--- src/rtl/rf_2r1w_if.sv ---
// rf_2r1w_if: read/write bus between a core (master) and rf_2r1w (slave).
//   ready           : register file accepting reads/writes
//   we/waddr/wdata  : write port
//   re0/raddr0      : read port 0 request, rdata0 registered result
//   re1/raddr1      : read port 1 request, rdata1 registered result
interface rf_2r1w_if #(
  parameter int WORD_SIZE = 32,
  parameter int AW        = 5
);
  logic                 ready;
  logic                 we;
  logic [AW-1:0]        waddr;
  logic [WORD_SIZE-1:0] wdata;
  logic                 re0;
  logic [AW-1:0]        raddr0;
  logic [WORD_SIZE-1:0] rdata0;
  logic                 re1;
  logic [AW-1:0]        raddr1;
  logic [WORD_SIZE-1:0] rdata1;

  modport master (
    input  ready, rdata0, rdata1,
    output we, waddr, wdata, re0, raddr0, re1, raddr1
  );

  modport slave (
    output ready, rdata0, rdata1,
    input  we, waddr, wdata, re0, raddr0, re1, raddr1
  );
endinterface

--- src/rtl/rf_2r1w.sv ---
// rf_2r1w: two-read/one-write register file with registered reads,
// write-first bypass, optional hardwired-zero entry 0 and an optional
// post-reset clear sequence.
//   clk : rising-edge clock
//   rst : synchronous active-high reset
//   bus : rf_2r1w_if slave (ready, write port, two read ports)
module rf_2r1w #(
  parameter int WORD_SIZE      = 32,
  parameter int REG_COUNT      = 32,
  parameter int ZERO_REG       = 1,
  parameter int CLEAR_ON_RESET = 1
) (
  input  logic       clk,
  input  logic       rst,
  rf_2r1w_if.slave   bus
);
  localparam int AW = (REG_COUNT > 1) ? $clog2(REG_COUNT) : 1;

  typedef enum logic {
    ST_CLEAR,
    ST_RUN
  } state_t;

  localparam logic [AW:0]   RC_EXT    = (AW+1)'(REG_COUNT);
  localparam logic [AW-1:0] LAST      = AW'(REG_COUNT - 1);
  localparam bit            ZR        = (ZERO_REG != 0);
  localparam state_t        RST_STATE = (CLEAR_ON_RESET != 0) ? ST_CLEAR : ST_RUN;

  logic [WORD_SIZE-1:0] mem_q [REG_COUNT];

  state_t               state_q, state_d;
  logic [AW-1:0]        cnt_q, cnt_d;
  logic                 ready_q, ready_d;
  logic [WORD_SIZE-1:0] rdata0_q, rdata0_d;
  logic [WORD_SIZE-1:0] rdata1_q, rdata1_d;

  logic                 mem_we;
  logic [AW-1:0]        mem_wa;
  logic [WORD_SIZE-1:0] mem_wd;
  logic                 wr_eff;

  // Address is backed by a real, writable/readable entry.
  function automatic logic addr_ok(input logic [AW-1:0] a);
    return ({1'b0, a} < RC_EXT) && !(ZR && (a == '0));
  endfunction

  always_comb begin
    state_d  = state_q;
    cnt_d    = cnt_q;
    ready_d  = ready_q;
    rdata0_d = rdata0_q;
    rdata1_d = rdata1_q;
    mem_we   = 1'b0;
    mem_wa   = bus.waddr;
    mem_wd   = bus.wdata;
    wr_eff   = 1'b0;

    unique case (state_q)
      ST_CLEAR: begin
        mem_we = 1'b1;
        mem_wa = cnt_q;
        mem_wd = '0;
        cnt_d  = cnt_q + AW'(1);
        if (cnt_q == LAST) begin
          state_d = ST_RUN;
          ready_d = 1'b1;
        end
      end
      ST_RUN: begin
        ready_d = 1'b1;
        wr_eff  = bus.we && addr_ok(bus.waddr);
        mem_we  = wr_eff;

        if (bus.re0) begin
          if (!addr_ok(bus.raddr0))
            rdata0_d = '0;
          else if (wr_eff && (bus.waddr == bus.raddr0))
            rdata0_d = bus.wdata;
          else
            rdata0_d = mem_q[bus.raddr0];
        end

        if (bus.re1) begin
          if (!addr_ok(bus.raddr1))
            rdata1_d = '0;
          else if (wr_eff && (bus.waddr == bus.raddr1))
            rdata1_d = bus.wdata;
          else
            rdata1_d = mem_q[bus.raddr1];
        end
      end
      default: state_d = ST_RUN;
    endcase
  end

  always_ff @(posedge clk) begin
    if (rst) begin
      state_q  <= RST_STATE;
      cnt_q    <= '0;
      ready_q  <= 1'b0;
      rdata0_q <= '0;
      rdata1_q <= '0;
    end else begin
      state_q  <= state_d;
      cnt_q    <= cnt_d;
      ready_q  <= ready_d;
      rdata0_q <= rdata0_d;
      rdata1_q <= rdata1_d;
    end
  end

  // Storage has no reset; a write coinciding with rst is dropped.
  always_ff @(posedge clk) begin
    if (!rst && mem_we)
      mem_q[mem_wa] <= mem_wd;
  end

  assign bus.ready  = ready_q;
  assign bus.rdata0 = rdata0_q;
  assign bus.rdata1 = rdata1_q;
endmodule
--- src/flat_wrapper.sv ---
// flat-port wrapper written by rule: the top's interface ports become plain ports
module rf_2r1w_flat 
#(
  parameter int WORD_SIZE      = 32,
  parameter int REG_COUNT      = 32,
  parameter int ZERO_REG       = 1,
  parameter int CLEAR_ON_RESET = 1
)
  (clk, rst, bus_ready, bus_rdata0, bus_rdata1, bus_we, bus_waddr, bus_wdata, bus_re0, bus_raddr0, bus_re1, bus_raddr1);
  rf_2r1w_if #(.WORD_SIZE(WORD_SIZE)) bus_i ();
  input  logic clk;
  input  logic rst;
  output wire logic [$bits(bus_i.ready)-1:0] bus_ready;
  output wire logic [$bits(bus_i.rdata0)-1:0] bus_rdata0;
  output wire logic [$bits(bus_i.rdata1)-1:0] bus_rdata1;
  input wire logic [$bits(bus_i.we)-1:0] bus_we;
  input wire logic [$bits(bus_i.waddr)-1:0] bus_waddr;
  input wire logic [$bits(bus_i.wdata)-1:0] bus_wdata;
  input wire logic [$bits(bus_i.re0)-1:0] bus_re0;
  input wire logic [$bits(bus_i.raddr0)-1:0] bus_raddr0;
  input wire logic [$bits(bus_i.re1)-1:0] bus_re1;
  input wire logic [$bits(bus_i.raddr1)-1:0] bus_raddr1;
  assign bus_ready = bus_i.ready;
  assign bus_rdata0 = bus_i.rdata0;
  assign bus_rdata1 = bus_i.rdata1;
  assign bus_i.we = bus_we;
  assign bus_i.waddr = bus_waddr;
  assign bus_i.wdata = bus_wdata;
  assign bus_i.re0 = bus_re0;
  assign bus_i.raddr0 = bus_raddr0;
  assign bus_i.re1 = bus_re1;
  assign bus_i.raddr1 = bus_raddr1;
  rf_2r1w #(.WORD_SIZE(WORD_SIZE), .REG_COUNT(REG_COUNT), .ZERO_REG(ZERO_REG), .CLEAR_ON_RESET(CLEAR_ON_RESET)) u_core (.clk(clk), .rst(rst), .bus(bus_i));
endmodule
--- config.mk ---
export PLATFORM = ihp-sg13g2
export DESIGN_NAME = rf_2r1w_flat
export DESIGN_NICKNAME = d
export VERILOG_FILES = /design/src/rtl/rf_2r1w_if.sv /design/src/rtl/rf_2r1w.sv /design/src/flat_wrapper.sv
export SDC_FILE = /design/constraint.sdc
export NUM_CORES = 1
export LEC_CHECK = 0
export BUFFER_PORTS_ARGS = -buffer_cell sg13g2_buf_4
export CELL_PAD_IN_SITES_DETAIL_PLACEMENT = 2
export CELL_PAD_IN_SITES_GLOBAL_PLACEMENT = 2
export CORE_UTILIZATION = 42
export CTS_CLUSTER_SIZE = 4
export DETAILED_ROUTE_END_ITERATION = 8
export PLACE_DENSITY_LB_ADDON = 0.05
export SETUP_SLACK_MARGIN = 0.05
export SYNTH_ARGS = -nofsm -noshare
export SYNTH_HDL_FRONTEND = slang
export SYNTH_SLANG_ARGS = --single-unit
--- constraint.sdc ---
create_clock -name clk -period 1.8 [get_ports clk]
set_clock_uncertainty 0.1 [all_clocks]
set_input_delay 0.36 -clock clk [delete_from_list [all_inputs] [get_ports clk]]
set_output_delay 0.36 -clock clk [all_outputs]
set_load 0.05 [all_outputs]
==> impl_metrics.toml <==
[outcome]
status = "finished, violations left"
violations = "max-fanout violations"

[grt]
grt_max_degree = 17
grt_first_pass_wirelength_um = 509000
use_metal2_pct = 34.88
grt_pass1_vias = 53937
metal3_usage_pct = 24.93
busiest_layer = "Metal2"
grt.overflow.total = 0
grt_usage_pct = 14.85
metal4_usage_pct = 0.4030
grt_antenna_before_repair = 3

[clock_network]
clockBufferDepth = 4
clkTransAtPathRegs_ps = 20
cts_root_buffer = "buf_16"
cts_tree = "built"
clkSinkCount = 1095
cts_max_level = 6
cts_buffers = 355
insertion_delay_ps = 450

[synthesis]
synth_warnings = 1
yosys_register_bits = 1095
muxShareOfSynthArea_pct = 15.42
ys_seq_area_share_pct = 46.62
syn_area_mm2 = 0.1151
netlist_instances = 5650
synth-xor-area-share_pct = 0.1766
synth-simple-area-share_pct = 12.55
synth_comb_area_leader = "multiplexers"
synth_compound_area_share_pct = 12.84
synth_cell_types = 42
synth_top_flop_cell = "dfrbpq_1"
synth.avg_cell_area_um2 = 20.36

[route]
wire_per_inst_um = 46.33
drt_iter0_drc = 3251
via_per_inst = 6.468
remaining_drc_errors = 0
wirelength_um = 368000
firstDrtPassIters = 6
num_vias = 51377
antenna_left = 0

[final_layout]
layout_common_cells = "o21ai_1 (1298), tiehi (1095), dfrbpq_1 (1093)"
nFillCells = 15534
ff_latch_area_mm2 = 0.05365
final_nets = 7950
area_growth_pct = 28.98
final_common_cell = "o21ai_1"
multi_input_area_mm2 = 0.04719
antennaDiodeCount = 0
drive_above_1_share_pct = 18.43
fin_area_mm2 = 0.1484

[setup_path]
critPathKind = "flop to flop"
path_cells = "buf_8 -> buf_4 -> nand3b_1 -> a21oi_2 -> buf_2 -> nand3_1 -> buf_2 -> buf_4 -> buf_4 -> o21ai_1"
max_stage_delay_ps = 200
cp_slowest_cell = "dfrbpq_2"
cp.arrival_ps = 1950
crit_path_end_kind = "flop"
start_kind = "flop"
crit_buf_inv = 6
worstPathRequired_ps = 2000
cp_top_family = "buffers and inverters"
cp_max_fo = 8
cpMostUsedCell = "buf_4"

[timing]
finalMaxSlewViolations = 0
final-hold-violation-count = 0
drv_fanout = 1
rsz0062_at_grt = "true"
max_clock_freq_mhz = 571.8
layout_min_cycle_time_ps = 1749
slew_headroom_pct = 80.90
finalCritPeriodShare_pct = 97.16
setup_viol = 0
tightestPinTransition_ps = 479.0

[floorplan]
coreArea_mm2 = 0.2727
die_w_um = 558.4
die_area_mm2 = 0.3118
rows = 138
start_util_pct = 42.20
num_io_pins = 117
num_tap_cells = 0
die_y_um = 558.4

[placed_design]
postPlaceCellArea_mm2 = 0.1288
hpwl_um = 282600
portBuffers = 116
gp_congestion = 0.4816

[power_and_ir_drop]
power.leakage_nw = 8929
finalPower_mw = 81.32
ir_drop_v = 0.03763
power_density_mw_per_mm2 = 548.0

[worst_hold_path]
min_path_type = "input port to flop"

[flow_run]
maxCapViolations = 0
## timing repair
action,CTS,global route
hold buffers,28,0
gates cloned,0,0
setup buffers,17,24
setup endpoints to repair,655,383
resized for setup,21,58
pin swaps,12,21
hold endpoints to repair,39,0
## final timing paths
kind	from	endpoint	slack (ps)	depth (start not counted)
hold / removal	bus_wdata[18]	u_core.bus.rdata1[18]$_SDFFE_PP0P_	120	3
setup reg to reg	u_core.state_q$_SDFF_PP0_	u_core.mem_q[30][2]$_DFFE_PP_	50	10
setup / recovery	u_core.state_q$_SDFF_PP0_	u_core.mem_q[30][2]$_DFFE_PP_	50	10
hold reg to reg	u_core.mem_q[0][24]$_DFFE_PP_	u_core.mem_q[0][24]$_DFFE_PP_	190	1
## kinds of logic (layout without fill, tap and decap cells)
family | count (synthesis) | count (layout)
buffers and inverters | 668 | 1867
XOR/XNOR | 14 | 14
flip-flops | 1095 | 1095
other | 1 | 1095
AO/OA/AOI/OAI | 1565 | 1565
AND/OR/NAND/NOR | 1732 | 1732
multiplexers | 575 | 575
## metrics by stage
stage	TNS [ps]	hold WS, ps	setup WS [ps]	cells	util, %
2_1_floorplan	0	164.3	312.3	6744	-
3_3_place_gp	-14380	175.5	-303.3	7471	47.25
3_5_place_dp	-28010	181.1	-302.4	7472	47.25
4_1_cts	0	4.829	51.80	7919	54.20
5_1_grt	-309.1	13.51	-40.58	7943	54.43
6_report	0	123.9	51.18	7943	54.43
## final cells by class
type / count / share of cell area (%)
inverter: 15 / 0.05991
multi-input combinational: 3886 / 31.80
clock buffer: 401 / 12.26
clock inverter: 1 / 0.003668
timing repair buffer: 1450 / 14.38
sequential: 1095 / 36.15
tie: 1095 / 5.355
## power breakdown
part / total [mW] / switching [mW] / internal (mW)
logic: 4.14 / 2.10 / 2.04
clock network: 43.9 / 11.7 / 32.3
registers: 33.2 / 0.0690 / 33.2
total: 81.3 / 13.8 / 67.5
## sequential cells by signal, indices dropped and copies added (netlist names)
name	flops
u_core.bus.rdata1	32
u_core.cnt_q	5
u_core.state_q	1
u_core.mem_q	1024
u_core.bus.ready	1
u_core.bus.rdata0	32
## metal layers
metal | vias up | routed length (um)
Metal1 | 24889 | -
Metal2 | 25247 | 186900
Metal3 | 1219 | 169600
Metal4 | 22 | 11270
Metal5 | - | 232
## worst reg2reg max path: stages, from the launching register on
cell and delay [ps]:
dfrbpq_2 200, buf_8 90, buf_4 90, nand3b_1 130
a21oi_2 180, buf_2 140, nand3_1 150, buf_2 160
buf_4 110, buf_4 120, o21ai_1 120
## cells in the mapped netlist, types with 18 or more instances
cell | n | area [um^2]
a21oi_1 | 74 | 671.3
a221oi_1 | 58 | 841.9
a22oi_1 | 127 | 1378
and2_1 | 95 | 861.8
buf_1 | 120 | 870.9
buf_16 | 152 | 6895
buf_2 | 119 | 1080
buf_4 | 96 | 1393
buf_8 | 166 | 3915
dfrbpq_1 | 1095 | 53640
mux2_1 | 209 | 3792
mux4_1 | 366 | 13950
nand2_1 | 917 | 6655
nand2_2 | 81 | 881.8
nand2b_1 | 256 | 2322
nand3_1 | 48 | 435.5
nor2_1 | 96 | 696.7
nor2b_1 | 18 | 163.3
o21ai_1 | 1298 | 11780
or2_1 | 102 | 925.3
or4_1 | 32 | 464.5
Note: power is estimated with default switching activity, not from simulation.
